### src/rtl/pcie_flow_ctrl_pkg.sv
// Shared definitions for the PCIe transaction flow controller: link states,
// occupancy/threshold widths and the almost-full compare.
package pcie_flow_ctrl_pkg;

  localparam int MF_CW = 3;
  localparam int VC_CW = 5;
  localparam int D_CW  = 3;
  localparam int UMF_W = 2;
  localparam int UVC_W = 4;
  localparam int UD_W  = 2;
  localparam int ERR_W = 5;

  typedef enum logic [2:0] {
    ST_RESET  = 3'd0,
    ST_INIT   = 3'd1,
    ST_IDLE   = 3'd2,
    ST_ACTIVE = 3'd3,
    ST_ERROR  = 3'd4
  } fc_state_e;

  // A zero threshold disables the flag; operands arrive zero-extended.
  function automatic logic almost_full(input logic [7:0] count, input logic [7:0] thr);
    return (thr != 8'd0) && (count >= thr);
  endfunction

endpackage

### src/rtl/pcie_flow_ctrl_if.sv
// Control bundle between the flow controller (master) and the external
// FIFO/mux datapath (slave).
interface pcie_flow_ctrl_if;
  import pcie_flow_ctrl_pkg::*;

  logic             init;
  logic [UMF_W-1:0] umbral_mf;
  logic [UVC_W-1:0] umbral_vc0;
  logic [UVC_W-1:0] umbral_vc1;
  logic [UD_W-1:0]  umbral_d0;
  logic [UD_W-1:0]  umbral_d1;
  logic [MF_CW-1:0] mf_count;
  logic [VC_CW-1:0] vc0_count;
  logic [VC_CW-1:0] vc1_count;
  logic [D_CW-1:0]  d0_count;
  logic [D_CW-1:0]  d1_count;
  logic             mf_head_vc;
  logic             vc0_head_dest;
  logic             vc1_head_dest;
  logic [ERR_W-1:0] fifo_err;   // {d1,d0,vc1,vc0,mf}
  logic             pop_mf;
  logic             pop_vc0;
  logic             pop_vc1;
  logic             demux_sel;
  logic             Pausa_MF;
  logic             init_out;
  logic             idle_out;
  logic             active_out;
  logic             error_out;

  modport master (
    input  init, umbral_mf, umbral_vc0, umbral_vc1, umbral_d0, umbral_d1,
           mf_count, vc0_count, vc1_count, d0_count, d1_count,
           mf_head_vc, vc0_head_dest, vc1_head_dest, fifo_err,
    output pop_mf, pop_vc0, pop_vc1, demux_sel, Pausa_MF,
           init_out, idle_out, active_out, error_out
  );

  modport slave (
    output init, umbral_mf, umbral_vc0, umbral_vc1, umbral_d0, umbral_d1,
           mf_count, vc0_count, vc1_count, d0_count, d1_count,
           mf_head_vc, vc0_head_dest, vc1_head_dest, fifo_err,
    input  pop_mf, pop_vc0, pop_vc1, demux_sel, Pausa_MF,
           init_out, idle_out, active_out, error_out
  );

endinterface

### src/rtl/pcie_flow_ctrl_vc_arbiter.sv
// VC0/VC1 -> D demux arbiter: VC0 has priority, but after STARVE_MAX
// consecutive VC0 grants with VC1 waiting, VC1 gets one grant.
module pcie_flow_ctrl_vc_arbiter #(
  parameter int STARVE_MAX = 4
) (
  input  logic clk,
  input  logic reset,
  input  logic en,
  input  logic elig0,
  input  logic elig1,
  output logic pop_vc0,
  output logic pop_vc1,
  output logic demux_sel
);

  logic [3:0] starve_cnt_q, starve_cnt_d;
  logic       grant0, grant1;

  always_comb begin
    grant1       = en && elig1 && (!elig0 || (starve_cnt_q == 4'(STARVE_MAX)));
    grant0       = en && elig0 && !grant1;
    pop_vc0      = grant0;
    pop_vc1      = grant1;
    demux_sel    = grant1;
    starve_cnt_d = starve_cnt_q;
    if (!en || grant1 || !elig1) begin
      starve_cnt_d = 4'd0;
    end else if (grant0 && (starve_cnt_q != 4'(STARVE_MAX))) begin
      starve_cnt_d = starve_cnt_q + 4'd1;
    end
  end

  always_ff @(posedge clk) begin
    if (reset) begin
      starve_cnt_q <= 4'd0;
    end else begin
      starve_cnt_q <= starve_cnt_d;
    end
  end

endmodule

### src/rtl/pcie_flow_ctrl.sv
// Link FSM, threshold latch, MF/VC pop strobes and Pausa_MF for the PCIe
// transaction datapath; the FIFOs and muxes themselves live outside.
module pcie_flow_ctrl
  import pcie_flow_ctrl_pkg::*;
#(
  parameter int STARVE_MAX = 4,
  parameter int UMF_RST    = 3,
  parameter int UVC_RST    = 12,
  parameter int UD_RST     = 3
) (
  input  logic              clk,
  input  logic              reset,
  pcie_flow_ctrl_if.master  bus
);

  fc_state_e        state_q, state_d;
  logic [UMF_W-1:0] umf_q, umf_d;
  logic [UVC_W-1:0] uvc0_q, uvc0_d, uvc1_q, uvc1_d;
  logic [UD_W-1:0]  ud0_q, ud0_d, ud1_q, ud1_d;
  logic             pausa_q, pausa_d;
  logic             af_mf, af_vc0, af_vc1, af_d0, af_d1;
  logic             is_active, pop_mf, elig0, elig1, any_cnt;
  logic             pop_vc0, pop_vc1, demux_sel;

  always_comb begin
    af_mf  = almost_full(8'(bus.mf_count),  8'(umf_q));
    af_vc0 = almost_full(8'(bus.vc0_count), 8'(uvc0_q));
    af_vc1 = almost_full(8'(bus.vc1_count), 8'(uvc1_q));
    af_d0  = almost_full(8'(bus.d0_count),  8'(ud0_q));
    af_d1  = almost_full(8'(bus.d1_count),  8'(ud1_q));
    // Gated by reset so an in-flight burst stops in the same cycle.
    is_active = (state_q == ST_ACTIVE) && !reset;
    pop_mf    = is_active && (bus.mf_count != '0) &&
                !(bus.mf_head_vc ? af_vc1 : af_vc0);
    elig0     = (bus.vc0_count != '0) && !(bus.vc0_head_dest ? af_d1 : af_d0);
    elig1     = (bus.vc1_count != '0) && !(bus.vc1_head_dest ? af_d1 : af_d0);
    any_cnt   = (bus.mf_count != '0) || (bus.vc0_count != '0) ||
                (bus.vc1_count != '0) || (bus.d0_count != '0) ||
                (bus.d1_count != '0);
  end

  pcie_flow_ctrl_vc_arbiter #(
    .STARVE_MAX (STARVE_MAX)
  ) u_vc_arbiter (
    .clk       (clk),
    .reset     (reset),
    .en        (is_active),
    .elig0     (elig0),
    .elig1     (elig1),
    .pop_vc0   (pop_vc0),
    .pop_vc1   (pop_vc1),
    .demux_sel (demux_sel)
  );

  always_comb begin
    state_d = state_q;
    umf_d   = umf_q;
    uvc0_d  = uvc0_q;
    uvc1_d  = uvc1_q;
    ud0_d   = ud0_q;
    ud1_d   = ud1_q;
    pausa_d = af_mf;
    if (state_q == ST_INIT) begin
      umf_d  = bus.umbral_mf;
      uvc0_d = bus.umbral_vc0;
      uvc1_d = bus.umbral_vc1;
      ud0_d  = bus.umbral_d0;
      ud1_d  = bus.umbral_d1;
    end
    case (state_q)
      ST_RESET: state_d = ST_INIT;
      ST_INIT:  if (!bus.init) state_d = ST_IDLE;
      ST_IDLE, ST_ACTIVE: begin
        // A FIFO fault outranks both re-init and idle/active moves.
        if (bus.fifo_err != '0) begin
          state_d = ST_ERROR;
        end else if (bus.init) begin
          state_d = ST_INIT;
        end else if ((state_q == ST_IDLE) && any_cnt) begin
          state_d = ST_ACTIVE;
        end else if ((state_q == ST_ACTIVE) && !any_cnt &&
                     !(pop_mf || pop_vc0 || pop_vc1)) begin
          state_d = ST_IDLE;
        end
      end
      ST_ERROR: if (bus.init) state_d = ST_INIT;
      default:  state_d = ST_RESET;
    endcase
  end

  always_ff @(posedge clk) begin
    if (reset) begin
      state_q <= ST_RESET;
      umf_q   <= UMF_W'(UMF_RST);
      uvc0_q  <= UVC_W'(UVC_RST);
      uvc1_q  <= UVC_W'(UVC_RST);
      ud0_q   <= UD_W'(UD_RST);
      ud1_q   <= UD_W'(UD_RST);
      pausa_q <= 1'b0;
    end else begin
      state_q <= state_d;
      umf_q   <= umf_d;
      uvc0_q  <= uvc0_d;
      uvc1_q  <= uvc1_d;
      ud0_q   <= ud0_d;
      ud1_q   <= ud1_d;
      pausa_q <= pausa_d;
    end
  end

  assign bus.pop_mf     = pop_mf;
  assign bus.pop_vc0    = pop_vc0;
  assign bus.pop_vc1    = pop_vc1;
  assign bus.demux_sel  = demux_sel;
  assign bus.Pausa_MF   = ((state_q == ST_INIT) || (state_q == ST_ERROR)) ? 1'b1 :
                          ((state_q == ST_RESET) ? 1'b0 : pausa_q);
  assign bus.init_out   = (state_q == ST_INIT);
  assign bus.idle_out   = (state_q == ST_IDLE);
  assign bus.active_out = (state_q == ST_ACTIVE);
  assign bus.error_out  = (state_q == ST_ERROR);

endmodule
### src/flat_wrapper.sv
// flat-port wrapper written by rule: the top's interface ports become plain ports
module pcie_flow_ctrl_flat import pcie_flow_ctrl_pkg::*;
#(
  parameter int STARVE_MAX = 4,
  parameter int UMF_RST    = 3,
  parameter int UVC_RST    = 12,
  parameter int UD_RST     = 3
)
  (clk, reset, bus_init, bus_umbral_mf, bus_umbral_vc0, bus_umbral_vc1, bus_umbral_d0, bus_umbral_d1, bus_mf_count, bus_vc0_count, bus_vc1_count, bus_d0_count, bus_d1_count, bus_mf_head_vc, bus_vc0_head_dest, bus_vc1_head_dest, bus_fifo_err, bus_pop_mf, bus_pop_vc0, bus_pop_vc1, bus_demux_sel, bus_Pausa_MF, bus_init_out, bus_idle_out, bus_active_out, bus_error_out);
  pcie_flow_ctrl_if bus_i ();
  input  logic clk;
  input  logic reset;
  input wire logic [$bits(bus_i.init)-1:0] bus_init;
  input wire logic [$bits(bus_i.umbral_mf)-1:0] bus_umbral_mf;
  input wire logic [$bits(bus_i.umbral_vc0)-1:0] bus_umbral_vc0;
  input wire logic [$bits(bus_i.umbral_vc1)-1:0] bus_umbral_vc1;
  input wire logic [$bits(bus_i.umbral_d0)-1:0] bus_umbral_d0;
  input wire logic [$bits(bus_i.umbral_d1)-1:0] bus_umbral_d1;
  input wire logic [$bits(bus_i.mf_count)-1:0] bus_mf_count;
  input wire logic [$bits(bus_i.vc0_count)-1:0] bus_vc0_count;
  input wire logic [$bits(bus_i.vc1_count)-1:0] bus_vc1_count;
  input wire logic [$bits(bus_i.d0_count)-1:0] bus_d0_count;
  input wire logic [$bits(bus_i.d1_count)-1:0] bus_d1_count;
  input wire logic [$bits(bus_i.mf_head_vc)-1:0] bus_mf_head_vc;
  input wire logic [$bits(bus_i.vc0_head_dest)-1:0] bus_vc0_head_dest;
  input wire logic [$bits(bus_i.vc1_head_dest)-1:0] bus_vc1_head_dest;
  input wire logic [$bits(bus_i.fifo_err)-1:0] bus_fifo_err;
  output wire logic [$bits(bus_i.pop_mf)-1:0] bus_pop_mf;
  output wire logic [$bits(bus_i.pop_vc0)-1:0] bus_pop_vc0;
  output wire logic [$bits(bus_i.pop_vc1)-1:0] bus_pop_vc1;
  output wire logic [$bits(bus_i.demux_sel)-1:0] bus_demux_sel;
  output wire logic [$bits(bus_i.Pausa_MF)-1:0] bus_Pausa_MF;
  output wire logic [$bits(bus_i.init_out)-1:0] bus_init_out;
  output wire logic [$bits(bus_i.idle_out)-1:0] bus_idle_out;
  output wire logic [$bits(bus_i.active_out)-1:0] bus_active_out;
  output wire logic [$bits(bus_i.error_out)-1:0] bus_error_out;
  assign bus_i.init = bus_init;
  assign bus_i.umbral_mf = bus_umbral_mf;
  assign bus_i.umbral_vc0 = bus_umbral_vc0;
  assign bus_i.umbral_vc1 = bus_umbral_vc1;
  assign bus_i.umbral_d0 = bus_umbral_d0;
  assign bus_i.umbral_d1 = bus_umbral_d1;
  assign bus_i.mf_count = bus_mf_count;
  assign bus_i.vc0_count = bus_vc0_count;
  assign bus_i.vc1_count = bus_vc1_count;
  assign bus_i.d0_count = bus_d0_count;
  assign bus_i.d1_count = bus_d1_count;
  assign bus_i.mf_head_vc = bus_mf_head_vc;
  assign bus_i.vc0_head_dest = bus_vc0_head_dest;
  assign bus_i.vc1_head_dest = bus_vc1_head_dest;
  assign bus_i.fifo_err = bus_fifo_err;
  assign bus_pop_mf = bus_i.pop_mf;
  assign bus_pop_vc0 = bus_i.pop_vc0;
  assign bus_pop_vc1 = bus_i.pop_vc1;
  assign bus_demux_sel = bus_i.demux_sel;
  assign bus_Pausa_MF = bus_i.Pausa_MF;
  assign bus_init_out = bus_i.init_out;
  assign bus_idle_out = bus_i.idle_out;
  assign bus_active_out = bus_i.active_out;
  assign bus_error_out = bus_i.error_out;
  pcie_flow_ctrl #(.STARVE_MAX(STARVE_MAX), .UMF_RST(UMF_RST), .UVC_RST(UVC_RST), .UD_RST(UD_RST)) u_core (.clk(clk), .reset(reset), .bus(bus_i));
endmodule
### config.mk
export PLATFORM = ihp-sg13g2
export DESIGN_NAME = pcie_flow_ctrl_flat
export DESIGN_NICKNAME = d
export VERILOG_FILES = /design/src/rtl/pcie_flow_ctrl_pkg.sv /design/src/rtl/pcie_flow_ctrl_if.sv /design/src/rtl/pcie_flow_ctrl_vc_arbiter.sv /design/src/rtl/pcie_flow_ctrl.sv /design/src/flat_wrapper.sv
export SDC_FILE = /design/constraint.sdc
export NUM_CORES = 1
export LEC_CHECK = 0
export BUFFER_PORTS_ARGS = -buffer_cell sg13g2_buf_4
export CAP_MARGIN = 20
export CORE_UTILIZATION = 40
export CTS_BUF_LIST = sg13g2_buf_16
export DETAILED_ROUTE_END_ITERATION = 16
export GPL_TIMING_DRIVEN = 0
export PLACE_DENSITY = 0.65
export SYNTH_ARGS = -nofsm -noshare
export SYNTH_HDL_FRONTEND = slang
export SYNTH_HIERARCHICAL = 1
export SYNTH_SLANG_ARGS = --single-unit
### constraint.sdc
create_clock -name clk -period 1.7 [get_ports clk]
set_clock_uncertainty 0.05 [all_clocks]
set_input_delay 0.34 -clock clk [delete_from_list [all_inputs] [get_ports clk]]
set_output_delay 0.34 -clock clk [all_outputs]
set_load 0.01 [all_outputs]
### Yosys cells after proc, flatten, opt, wreduce, memory -nomap -nowiden

Cells that the tools add are included.

* bits of input ports: 44
* logic and storage cells: 88
* output and inout port bits: 9
* flip-flop bits (word level): 22

* add/subtract/negate cells: 1
* magnitude comparators: 5
* eq/ne operators: 9
* mux-type cells: 12
* reductions and logical operators: 53

Operator list (number)
* $logic_and A1 B1 Y1: 18
* $mux W3: 6
* $reduce_bool A5 Y1: 3
* $pmux W3 S4: 1
* $ge A5 B4 Y1: 2
* $logic_not A1 Y1: 10
* $logic_or A1 B1 Y1: 10
* $ge A3 B2 Y1: 3
* $reduce_bool A3 Y1: 3
* $reduce_bool A4 Y1: 2
* $eq A3 B2 Y1 const B: 2
* $reduce_bool A2 Y1: 3
* $mux W1: 5
* $ne A5 B2 Y1 const B: 1
* $add A4 B1 Y4 const B: 1
* $eq A4 B3 Y1 const B: 1
* $ne A2 B2 Y1 const B: 2
* $ne A4 B3 Y1 const B: 1
* $reduce_or A2 Y1: 2
* $eq A3 B1 Y1 const B: 1
* $eq A3 B3 Y1 const B: 1
* $logic_not A3 Y1: 1
* $reduce_and A3 Y1: 1

### Longest topological paths before layout

Gate-level depths: netlist of the first run.

* depth after elaboration: 19
* depth in mapped cells: 14
* gate-level depth less buffers: 13

### By module

The synthesis of the first run kept the hierarchy.

By module, submodules not included
* pcie_flow_ctrl: cells an instance 161, area an instance 2162.7 sq um, instances 1
* pcie_flow_ctrl_vc_arbiter: cells an instance 24, area an instance 397.4 sq um, instances 1

### Worst setup path before layout of the first run

No wires, ideal clock.

* path kind: input to register
* start point: input port bus_d1_count[0]
* end point: register u_core.state_q[0]
* arrival: 1494 ps
* buffers on the path: 1
* cell stages on the path: 12
* required time: 1533 ps
* path slack: 39 ps
* library setup time: 117 ps
* path through: o21ai_1 -> a21o_1 -> a22oi_1 -> a221oi_1 -> nand2_1 -> a21oi_1 -> buf_1 -> nor3_1 -> nand3_1 -> nand3_1 -> a21o_1 -> and3_1

* elaborated cells between the ends (all ways): 30

RTL lines
* from (decl): RTL line flat_wrapper.sv:23 `input wire logic [$bits(bus_i.d1_count)-1:0] bus_d1_count;`
* $ge A3 B2 Y1 *: RTL line pcie_flow_ctrl_pkg.sv:23 `return (thr != 8'd0) && (count >= thr);`
* $logic_and A1 B1 Y1 *: RTL line pcie_flow_ctrl_pkg.sv:23
* $mux W1 *: RTL line pcie_flow_ctrl.sv:36 `elig1 = (bus.vc1_count != '0) && !(bus.vc1_head_dest ? af_d1 : af_d0);`
* $logic_not A1 Y1 *: RTL line pcie_flow_ctrl.sv:36
* $logic_and A1 B1 Y1 *: RTL line pcie_flow_ctrl.sv:36
* net u_core.elig1: RTL line pcie_flow_ctrl.sv:22 `logic is_active, pop_mf, elig0, elig1, any_cnt;`
* $logic_and A1 B1 Y1 * (2 in series): RTL line pcie_flow_ctrl_vc_arbiter.sv:20 `grant1 = en && elig1 && (!elig0 || (starve_cnt_q == 4'(STARVE_MAX)));`
* net bus_demux_sel: RTL line flat_wrapper.sv:31 `output wire logic [$bits(bus_i.demux_sel)-1:0] bus_demux_sel;`
* $logic_not A1 Y1: RTL line pcie_flow_ctrl_vc_arbiter.sv:21 `grant0 = en && elig0 && !grant1;`
* $logic_and A1 B1 Y1: RTL line pcie_flow_ctrl_vc_arbiter.sv:21
* $logic_or A1 B1 Y1: RTL line pcie_flow_ctrl.sv:82 `!(pop_mf || pop_vc0 || pop_vc1)) begin`
* $logic_or A1 B1 Y1 *: RTL line pcie_flow_ctrl.sv:82
* $logic_not A1 Y1 *: RTL line pcie_flow_ctrl.sv:82
* $logic_and A1 B1 Y1 *: RTL line pcie_flow_ctrl.sv:81 `end else if ((state_q == ST_ACTIVE) && !any_cnt &&`
* $ne A5 B2 Y1 (no source line) *
* $reduce_and A3 Y1 (no source line) *
* to (signal assigned): RTL line pcie_flow_ctrl.sv:101 `state_q <= state_d;`
* to (decl): RTL line pcie_flow_ctrl.sv:16 `fc_state_e state_q, state_d;`

Mark *: on every way through the listed nets, which the timed path passes. The rest lies on a longest branch.
A chain may end at the register's enable or synchronous reset.

### Worst setup path after layout of the first run

* start point: input port bus_d1_count[0]
* end point: output port bus_pop_vc0

* cells in the longest elaborated chain, start to end: 10
* elaborated cells between the ends (all ways): 15

RTL lines
* $ge A3 B2 Y1 *: RTL line pcie_flow_ctrl_pkg.sv:23
* $logic_and A1 B1 Y1 *: RTL line pcie_flow_ctrl_pkg.sv:23
* $mux W1 *: RTL line pcie_flow_ctrl.sv:35 `elig0 = (bus.vc0_count != '0) && !(bus.vc0_head_dest ? af_d1 : af_d0);`
* $logic_not A1 Y1 *: RTL line pcie_flow_ctrl.sv:35
* $logic_and A1 B1 Y1 *: RTL line pcie_flow_ctrl.sv:35
* net u_core.elig0: RTL line pcie_flow_ctrl.sv:22
* $logic_not A1 Y1: RTL line pcie_flow_ctrl_vc_arbiter.sv:20
* $logic_or A1 B1 Y1: RTL line pcie_flow_ctrl_vc_arbiter.sv:20
* $logic_and A1 B1 Y1: RTL line pcie_flow_ctrl_vc_arbiter.sv:20
* $logic_not A1 Y1: RTL line pcie_flow_ctrl_vc_arbiter.sv:21
* $logic_and A1 B1 Y1 *: RTL line pcie_flow_ctrl_vc_arbiter.sv:21
* to (decl): RTL line flat_wrapper.sv:29 `output wire logic [$bits(bus_i.pop_vc0)-1:0] bus_pop_vc0;`

Marked as above.

==> metrics.md, run 1 <==
| Metric | Value |
|---|---|
| Setup TNS | `-0.0001666 ns` |
| Die Height | `roughly 120 um` |
| CP Data Arrival Time | `between 1 and 1.5 ns` |
| Worst setup margin | `-0.0001666 ns` |
| Setup CP Type | `input pin to output pin` |
| TAP cells | `0` |
| Hold Buf Count CTS | `0` |
| DRT iter0 DRCs | `between 80 and 90` |
| Max stage delay on crit path | `~0.14 ns` |
| Placed Area | `approximately 3500 um^2` |
| GR Util All Layers | `under 10%` |
| CTS buffer count | `5` |
| CTS tree | `built` |
| Share of cells above drive strength 1 | `27.21%` |
| Die width | `roughly 120 um` |
| Initial antenna violation count | `0` |
| Worst-case clock buffer depth | `2` |
| Root Driver | `buf_16` |
| Slowest-stage cell, CP | `a221oi_1` |
| Syn avg cell area | `about 14 um^2` |
| Outcome | `finished with violations` |
| CTS H-tree depth | `2` |
| Top-area cell type share of the netlist area | `between 40% and 50%` |
| Failing checks | `setup timing` |
| Power Internal | `1.318 mW` |
| Later-pin clock latency in the skew report | `0.13 ns` |
| Number of distinct library cells after synthesis | `26` |
| P_sw | `301.0 uW` |
| Die area | `approximately 13000 um^2` |
| Antenna-violating nets left | `0` |
| Area of the mapped netlist | `~2600 um^2` |
| Register area share after synthesis | `a little over two fifths` |
| Largest net degree at the start of global routing | `9` |
| Setup violations, final | `1` |
| Clock Power Share | `a little over a third` |
| Relative slew slack | `90.90%` |
| Drt wl/cell | `20.62 um` |
| Detail Placement HPWL | `4706 um` |
| Detailed Route WL | `between 5000 and 6000 um` |
| Yosys warning count | `5` |
| DR pass1 iterations | `4` |
| Hold WC Path Type | `flip-flop to flip-flop` |
| Kind of start point of the critical path | `input pin` |
| Crit path capture type | `output pin` |
| # rows | `20` |
| Crit-path cells | `buf_16 -> o21ai_1 -> a21o_1 -> a22oi_1 -> a221oi_1 -> buf_2 -> buf_1 -> nand2_1 -> a21oi_2 -> buf_4` |
| CP Buf/Inv Count | `4` |
| Core area | `between 6000 and 7000 um^2` |
| Number of max-cap violations | `0` |
| IO Port Bufs | `52` |
| Worst-margin pin slew | `around 0.23 ns` |
| Cell family with most CP delay | `compound AO/OA/AOI/OAI gates` |
| Io pins | `53` |
| Via density | `between 5 and 6` |
| Area leader, netlist | `dfrbpq_1` |
| Final hold slack | `0.2703 ns` |
| Max-slew violation count | `0` |
| Leak pwr | `162.2 nW` |
| Routed vias | `about 1400` |
| Worst Path Max Fanout | `2` |
| # diodes | `0` |
| Tmin final | `approximately 1.7 ns` |
| First-pass GRT wire length | `between 9000 and 10000 um` |
| Commonest non-fill, non-tap cell in the layout | `buf_4` |
| Max-fanout violation count | `0` |
| Gpl congestion | `0.5066` |
| Syn Inst Count | `roughly 190` |
| Cell Pwr Density | `between 400 and 500 nW/um^2` |
| Sw frac | `approximately 19%` |
| Remaining DRCs | `0` |
| RSZ-0062 raised after global routing | `true` |
| Tot Pwr | `between 1.5 and 2 mW` |
| Design area | `around 3800 um^2` |
| Clock-pin slew on the worst setup and hold paths | `about 0.02 ns` |
| Remaining Overflow, GRT | `0` |
| Area grow syn2layout | `49.33%` |
| Setup WS pre-CTS | `-0.1294 ns` |
| VDD IR max | `6293 uV` |
| #FFs+latches synth | `22` |
| Power share of the combinational group | `between 15 and 20%` |
| Max Fclk | `588.2 MHz` |
| Starting density of the core | `42.50%` |
| Most frequent cells in the layout | `buf_4, dfrbpq_1, tiehi` |
| # clock sinks | `22` |
| Critical Path RT | `between 1 and 1.5 ns` |
| Largest cells by area after synthesis | `dfrbpq_1, nand2b_1, nand2_1` |
| Tcrit/Tclk final | `100.0%` |
| Final Net Count | `around 320` |
| Reg power frac | `between 40% and 50%` |
| Vias in the first global route | `1569` |
| Final Hold Vio Count | `0` |
-- power by group through the flow --
stage | sequential (mW) | combinational [mW] | clock, mW
after floorplan | 0.767 | 0.136 | 0
after global placement | 0.776 | 0.239 | 0
after detailed placement | 0.776 | 0.245 | 0
after CTS | 0.771 | 0.249 | 0.601
after global routing | 0.776 | 0.287 | 0.619
final | 0.771 | 0.257 | 0.591
-- through the flow --
step | instances | util [%]
after floorplan | 205 | -
after global placement | 257 | 57.44
after detailed placement | 262 | 58.04
after CTS | 271 | 62.23
after global routing | 272 | 63.46
final | 272 | 63.46
-- logic make-up after synthesis --
| family | count (synthesis) | synth area share [%] |
|---|---|---|
| buffers and inverters | 24 | 5.812 |
| AO/OA/AOI/OAI | 32 | 12.90 |
| AND/OR/NAND/NOR | 102 | 36.92 |
| other | 2 | 0.5670 |
| flip-flops | 22 | 42.10 |
| XOR/XNOR | 3 | 1.701 |
-- layer usage --
metal,wire length (um),track usage (%),up-vias,share of wire (%)
Metal1,-,-,800,-
Metal4,11,0,0,0.20
Metal3,2517,10.60,6,45
Metal5,0,0,-,0
Metal2,3079,15.06,608,55
-- area by class of cell --
cell class | count | area [um^2]
inverter | 18 | 105.2
clock buffer | 5 | 226.8
buffer | 6 | 45.36
fill | 330 | 2201
sequential | 22 | 1078
tie | 22 | 159.7
clock inverter | 2 | 10.89
multi-input combinational | 137 | 1341
timing repair buffer | 60 | 856.4
-- path summary, 6_finish.rpt --
kind / start / slack [ns] / end / cells after the start
setup / recovery: bus_d1_count[0] / -0.0002 / bus_pop_vc0 / 10
hold / removal: u_core/ud1_q[0] / 0.27 / u_core/ud1_q[0] / 2
setup reg to reg: u_core/ud1_q[0] / 0.11 / u_core/state_q[0] / 13
hold reg to reg: u_core/ud1_q[0] / 0.27 / u_core/ud1_q[0] / 2
-- flip-flops by register name, indices dropped and copies added (netlist names) --
name                              count
u_core/ud0_q                          2
u_core/state_q                        3
u_core/uvc0_q                         4
u_core/ud1_q                          2
u_core/pausa_q                        1
u_core/u_vc_arbiter/starve_cnt_q      4
u_core/uvc1_q                         4
u_core/umf_q                          2
-- what timing repair did --
action,CTS,global route
endpoints found under the setup margin,2,4
setup buffers,2,1
gates resized for setup,0,9
pin swaps,2,8
-- cells in the mapped netlist --
master and instances:
a22oi_1 1, xnor2_1 2, nor2b_1 5, inv_2 4, or4_1 1, nand3_1 13, nand4_1 2, nand2_1 20
a21o_2 1, nand2_2 1, nand2b_1 21, dfrbpq_1 22, o21ai_1 9, and4_1 1, a21oi_1 14, buf_1 6
xor2_1 1, nor2_1 15, and3_1 2, a221oi_1 4, nor3_1 12, tiehi 2, a21o_1 3, nor4_2 4
inv_1 14, nor4_1 5
-- worst reg2reg max path: cells and delay by family, from the launching register on --
| family | cells | stage delay (ns) |
|---|---|---|
| AND/OR/NAND/NOR | 5 | 0.37 |
| flip-flops | 1 | 0.18 |
| buffers and inverters | 2 | 0.14 |
| AO/OA/AOI/OAI | 6 | 0.73 |
(Power assumes the default switching activity.)
==> run 2: changes to the inputs <==
Settings changed: SKIP_CTS_REPAIR_TIMING from default to 1.
==> metrics.md, run 2 (synthesized netlist as in run 1, its figures left out) <==
| Metric | Value |
|---|---|
| Clock Power Share | `between 30% and 40%` |
| Worst setup margin | `around 0.012 ns` |
| Core area | `~6000 um^2` |
| GR peak layer | `Metal2` |
| Final Net Count | `318` |
| CTS tree | `built` |
| Remaining DRCs | `0` |
| Outcome | `finished clean` |
| Max-slew violation count | `0` |
| Crit-path cells | `buf_16 -> o21ai_1 -> a21o_1 -> a22oi_1 -> a221oi_1 -> buf_2 -> buf_1 -> nand2_2 -> a21oi_2 -> buf_8` |
| Routed vias | `about 1400` |
| Starting density of the core | `a little over two fifths` |
| Setup WS pre-CTS | `-0.1294 ns` |
| GR Layer Usage Metal2 | `between 10 and 15%` |
| Worst Path Max Fanout | `3` |
| Power Internal | `between 1 and 1.5 mW` |
| Largest net degree at the start of global routing | `9` |
| Final Instance Count excl. Fillers | `about 270` |
| Area grow syn2layout | `50.32%` |
| Antenna-violating nets left | `0` |
| RSZ-0062 raised after global routing | `true` |
| Setup TNS | `0 ns` |
| Hold Path Origin | `u_core/ud1_q[0]` |
| Crit path capture type | `output pin` |
| Via density | `around 5.2` |
| Slowest-stage cell, CP | `a221oi_1` |
| GR Util All Layers | `around 6.3%` |
| IO Port Bufs | `52` |
| Detail Placement HPWL | `4706 um` |
| Reg power frac | `roughly 48%` |
| VDD IR max | `6361 uV` |
| Worst R2R Start | `u_core/ud1_q[0]` |
| Die area | `about 13000 um^2` |
| Io pins | `between 50 and 60` |
| Die width | `approximately 120 um` |
| CTS H-tree depth | `2` |
| Commonest non-fill, non-tap cell in the layout | `buf_4` |
| Largest registers | `u_core/u_vc_arbiter/starve_cnt_q x4, u_core/uvc0_q x4, u_core/uvc1_q x4` |
| P_sw | `~300 uW` |
| Worst-case clock buffer depth | `2` |
| Max stage delay on crit path | `around 0.16 ns` |
| GRT Metal3 Usage | `between 10% and 20%` |
| TAP cells | `0` |
| Detailed Route WL | `5669 um` |
| Placed cells | `about 260` |
| Relative slew slack | `roughly 91%` |
| Clock-pin slew on the worst setup and hold paths | `around 0.020 ns` |
| Remaining Overflow, GRT | `0` |
| Metal4 Track Usage GR | `0%` |
| Hold WC Path Type | `flip-flop to flip-flop` |
| Gpl congestion | `about 0.5` |
| CP Buf/Inv Count | `4` |
| DRT iter0 DRCs | `88` |
| Max-fanout violation count | `0` |
| Die Height | `roughly 120 um` |
| Share of cells above drive strength 1 | `between 20 and 30%` |
| Vias in the first global route | `between 1500 and 2000` |
| Root Driver | `buf_16` |
| Cell Pwr Density | `421.5 nW/um^2` |
| Critical Path RT | `around 1.3 ns` |
| CTS buffer count | `5` |
| Number of max-cap violations | `0` |
| Final hold slack | `about 0.27 ns` |
| DR pass1 iterations | `4` |
| # rows | `20` |
| Setup CP Type | `input pin to output pin` |
| Most frequent cells in the layout | `buf_4, dfrbpq_1, tiehi` |
| Worst Setup SP | `bus_d1_count[0]` |
| Later-pin clock latency in the skew report | `0.13 ns` |
| Max Fclk | `roughly 600 MHz` |
| First-pass GRT wire length | `around 9000 um` |
| Setup violations, final | `0` |
| Final Hold Vio Count | `0` |
| Cell family with most CP delay | `compound AO/OA/AOI/OAI gates` |
| Worst-margin pin slew | `0.2271 ns` |
| # clock sinks | `22` |
| Sw frac | `between 10% and 20%` |
| Kind of start point of the critical path | `input pin` |
| Tmin final | `between 1.5 and 2 ns` |
| Initial antenna violation count | `0` |
| Drt wl/cell | `just over 20 um` |
| Tcrit/Tclk final | `between 90% and 100%` |
| # diodes | `0` |
| Power share of the combinational group | `15.9%` |
| End-of-flow core utilization | `63.89%` |
| Leak pwr | `around 160 nW` |
| CP Data Arrival Time | `about 1.3 ns` |
-- run 2: cell types whose count changed in the layout (fill, tap and decap cells not counted), sizes merged --
cell / before / now
buf: 71 / 73
-- run 2: tightest hold or removal path: cells and delay by family (launching register included) --
kind,cells,cell delay (ns)
and+or+nand+nor,2,0.11
DFF,1,0.17
-- run 2: stage by stage --
step                      power (mW)  area, um^2
final                          1.622        3848
after floorplan               0.9027        2705
after global placement         1.014        3460
after global routing           1.684        3848
after CTS                      1.619        3734
after detailed placement       1.021        3496
-- run 2: worst paths after layout --
path                                           to  slack, ns  depth (start not counted)
worst max-delay path                  bus_pop_vc0       0.01                         10
worst max register to register  u_core/state_q[0]       0.09                         14
worst min-delay path              u_core/ud1_q[0]       0.27                          2
worst min register to register    u_core/ud1_q[0]       0.27                          2
-- run 2: power by group through the flow --
stage | clock [mW] | combinational (mW) | sequential (mW)
after floorplan | 0 | 0.136 | 0.767
after global placement | 0 | 0.239 | 0.776
after detailed placement | 0 | 0.245 | 0.776
after CTS | 0.601 | 0.247 | 0.771
after global routing | 0.619 | 0.288 | 0.776
final | 0.593 | 0.258 | 0.771
-- run 2: cell type report --
class | count | area, um^2
flip-flops and latches | 22 | 1078
clock inverters | 2 | 10.89
inverters | 18 | 105.2
plain buffers | 6 | 45.36
fillers | 330 | 2175
multi-input cells | 137 | 1344
repair buffers | 62 | 878.2
tie cells | 22 | 159.7
clock buffers | 5 | 226.8
-- run 2: layer usage --
metal | routed length (um) | vias to the layer above | share of wire, %
Metal5 | 0 | - | 0
Metal4 | 8 | 0 | 0.14
Metal3 | 2533 | 2 | 45
Metal2 | 3127 | 627 | 55
Metal1 | - | 805 | -
==> run 3: changes to the inputs <==
Settings changed: ABC_AREA from default to 1, RECOVER_POWER from default to 50.
==> metrics.md, run 3 <==
| Metric | Value |
|---|---|
| Die width | `roughly 110 um` |
| Root Driver | `buf_16` |
| Setup TNS | `0 ns` |
| # clock sinks | `22` |
| Fillers | `around 350` |
| Later-pin clock latency in the skew report | `between 0.1 and 0.15 ns` |
| Crit path capture type | `output pin` |
| Worst setup margin | `about 0.12 ns` |
| Number of max-cap violations | `0` |
| Starting density of the core | `between 40 and 50%` |
| Number of distinct library cells after synthesis | `24` |
| Power Internal | `between 1.5 and 2 mW` |
| Clock-pin slew on the worst setup and hold paths | `about 0.020 ns` |
| CTS buffer count | `5` |
| Outcome | `finished clean` |
| Tot Pwr | `around 2.0 mW` |
| Tmin final | `approximately 1.6 ns` |
| Commonest cells post-synth | `inv_1, o21ai_1, a21oi_1` |
| Syn Inst Count | `194` |
| Gpl congestion | `approximately 0.56` |
| Final Hold Vio Count | `0` |
| Largest net degree at the start of global routing | `9` |
| Syn avg cell area | `13.07 um^2` |
| Io pins | `53` |
| Power share of the combinational group | `between 20% and 30%` |
| Leak pwr | `between 150 and 200 nW` |
| Area leader, netlist | `dfrbpq_1` |
| DR pass1 iterations | `4` |
| # diodes | `0` |
| Largest registers | `u_core/u_vc_arbiter/starve_cnt_q x4, u_core/uvc0_q x4, u_core/uvc1_q x4` |
| End-of-flow core utilization | `between 60% and 70%` |
| Tcrit/Tclk final | `approximately 93%` |
| GR Util All Layers | `around 6.2%` |
| RSZ-0062 raised after global routing | `false` |
| CTS tree | `built` |
| Worst Path Max Fanout | `3` |
| Remaining DRCs | `0` |
| Reg power frac | `~46%` |
| Yosys warning count | `5` |
| Vias in the first global route | `approximately 1500` |
| DRT iter0 DRCs | `74` |
| Via density | `~5.1` |
| Setup CP Type | `input pin to output pin` |
| Max-slew violation count | `0` |
| Top-area cell type share of the netlist area | `about 42%` |
| Setup WS pre-CTS | `-0.06773 ns` |
| Hold Path Origin | `u_core/u_vc_arbiter/starve_cnt_q[0]` |
| Area of the mapped netlist | `~2500 um^2` |
| Relative slew slack | `between 90 and 100%` |
| Sw frac | `roughly 25%` |
| Initial antenna violation count | `0` |
| Cell Pwr Density | `549.2 nW/um^2` |
| Drt wl/cell | `19.83 um` |
| Max Fclk | `between 600 and 700 MHz` |
| Final Net Count | `between 300 and 400` |
| #FFs+latches synth | `22` |
| Critical Path RT | `around 1.3 ns` |
| First-pass GRT wire length | `roughly 8700 um` |
| Most frequent cells in the layout | `buf_4, inv_1, o21ai_1` |
| Worst-margin pin slew | `0.2138 ns` |
| Clock Power Share | `a little under 30%` |
| Area grow syn2layout | `46.07%` |
| Commonest non-fill, non-tap cell in the layout | `buf_4` |
| Core area | `about 6000 um^2` |
| P_sw | `around 500 uW` |
| Top-count cell post-synth | `inv_1` |
| Die area | `13140 um^2` |
| Detail Placement HPWL | `approximately 4600 um` |
| Detailed Route WL | `around 5500 um` |
| Kind of start point of the critical path | `input pin` |
| Routed vias | `around 1400` |
| Worst R2R Start | `u_core/ud1_q[0]` |
| Register area share after synthesis | `between 40% and 50%` |
| Remaining Overflow, GRT | `0` |
| CP Data Arrival Time | `between 1 and 1.5 ns` |
| Share of cells above drive strength 1 | `between 20% and 30%` |
| Max-fanout violation count | `0` |
| Antenna-violating nets left | `0` |
| TAP cells | `0` |
| Most used DFF post-synth | `dfrbpq_1` |
| VDD IR max | `between 5000 and 6000 uV` |
| CTS H-tree depth | `2` |
| Setup violations, final | `0` |
| Largest cells by area after synthesis | `dfrbpq_1, o21ai_1, a21oi_1` |
| Hold WC Path Type | `flip-flop to flip-flop` |
| Worst Setup SP | `bus_d1_count[0]` |
| Die Height | `roughly 110 um` |
| IO Port Bufs | `52` |
| # rows | `20` |
| Worst-case clock buffer depth | `2` |
## run 3: cell count changes in the layout (fill, tap and decap cells not counted), sizes merged, moves of 6 or more
cell / change
a21oi: +11
nor4: -8
nand2b: -18
nor3: -6
nor2: +14
buf: -9
inv: +13
o21ai: +16
## run 3: cell type report
type,count,area (um^2),share of cell area [%]
buffer,4,29.03,0.7835
clock buffer,5,226.8,6.121
clock inverter,2,10.89,0.2938
inverter,31,172.4,4.652
multi-input combinational,135,1259,33.99
sequential,22,1078,29.09
tie,22,159.7,4.310
timing repair buffer,56,769.3,20.76
## run 3: cell families after synthesis
| group | count (synthesis) | synth area share, % |
|---|---|---|
| AOI/OAI and AO/OA | 56 | 20.81 |
| and+or+nand+nor | 78 | 27.61 |
| DFF | 22 | 42.49 |
| xor gates and xnor gates | 1 | 0.5723 |
| buffers and inverters | 35 | 7.941 |
| other | 2 | 0.5723 |
## run 3: final timing paths
| check | slack (ns) | end | cells past startpoint |
|---|---|---|---|
| max reg2reg | 0.17 | u_core/state_q[0] | 16 |
| max | 0.12 | bus_pop_vc1 | 10 |
| min reg2reg | 0.23 | u_core/u_vc_arbiter/starve_cnt_q[0] | 1 |
| min | 0.23 | u_core/u_vc_arbiter/starve_cnt_q[0] | 1 |
## run 3: metrics by stage
stage / hold slack, ns / cell area [um^2] / std cells
floorplan: 0.2087 / 2682 / 214
global placement: 0.2257 / 3436 / 266
detailed placement: 0.2289 / 3466 / 270
CTS: 0.2370 / 3703 / 277
global route: 0.2528 / 3705 / 277
finish: 0.2307 / 3705 / 277
## run 3: layer usage
metal   wire [um]  share of wire, %  track usage [%]
Metal5          0                 0                0
Metal4        126               2.3                0
Metal3       2598                47            10.50
Metal2       2768                50            14.66
## run 3: power by group through the flow
stage | combinational, mW | clock, mW | sequential [mW]
final | 0.502 | 0.599 | 0.934
after global routing | 0.563 | 0.629 | 0.945
after CTS | 0.510 | 0.609 | 0.934
after detailed placement | 0.506 | 0 | 0.938
after global placement | 0.489 | 0 | 0.937
after floorplan | 0.301 | 0 | 0.923
## run 3: critical path: stages
cell and delay (ns):
buf_4 0.06, o21ai_1 0.11, o21ai_1 0.07, nor2_1 0.06
a21oi_1 0.06, a21oi_1 0.11, nand2_2 0.09, a21oi_2 0.08
buf_1 0.10, buf_4 0.10
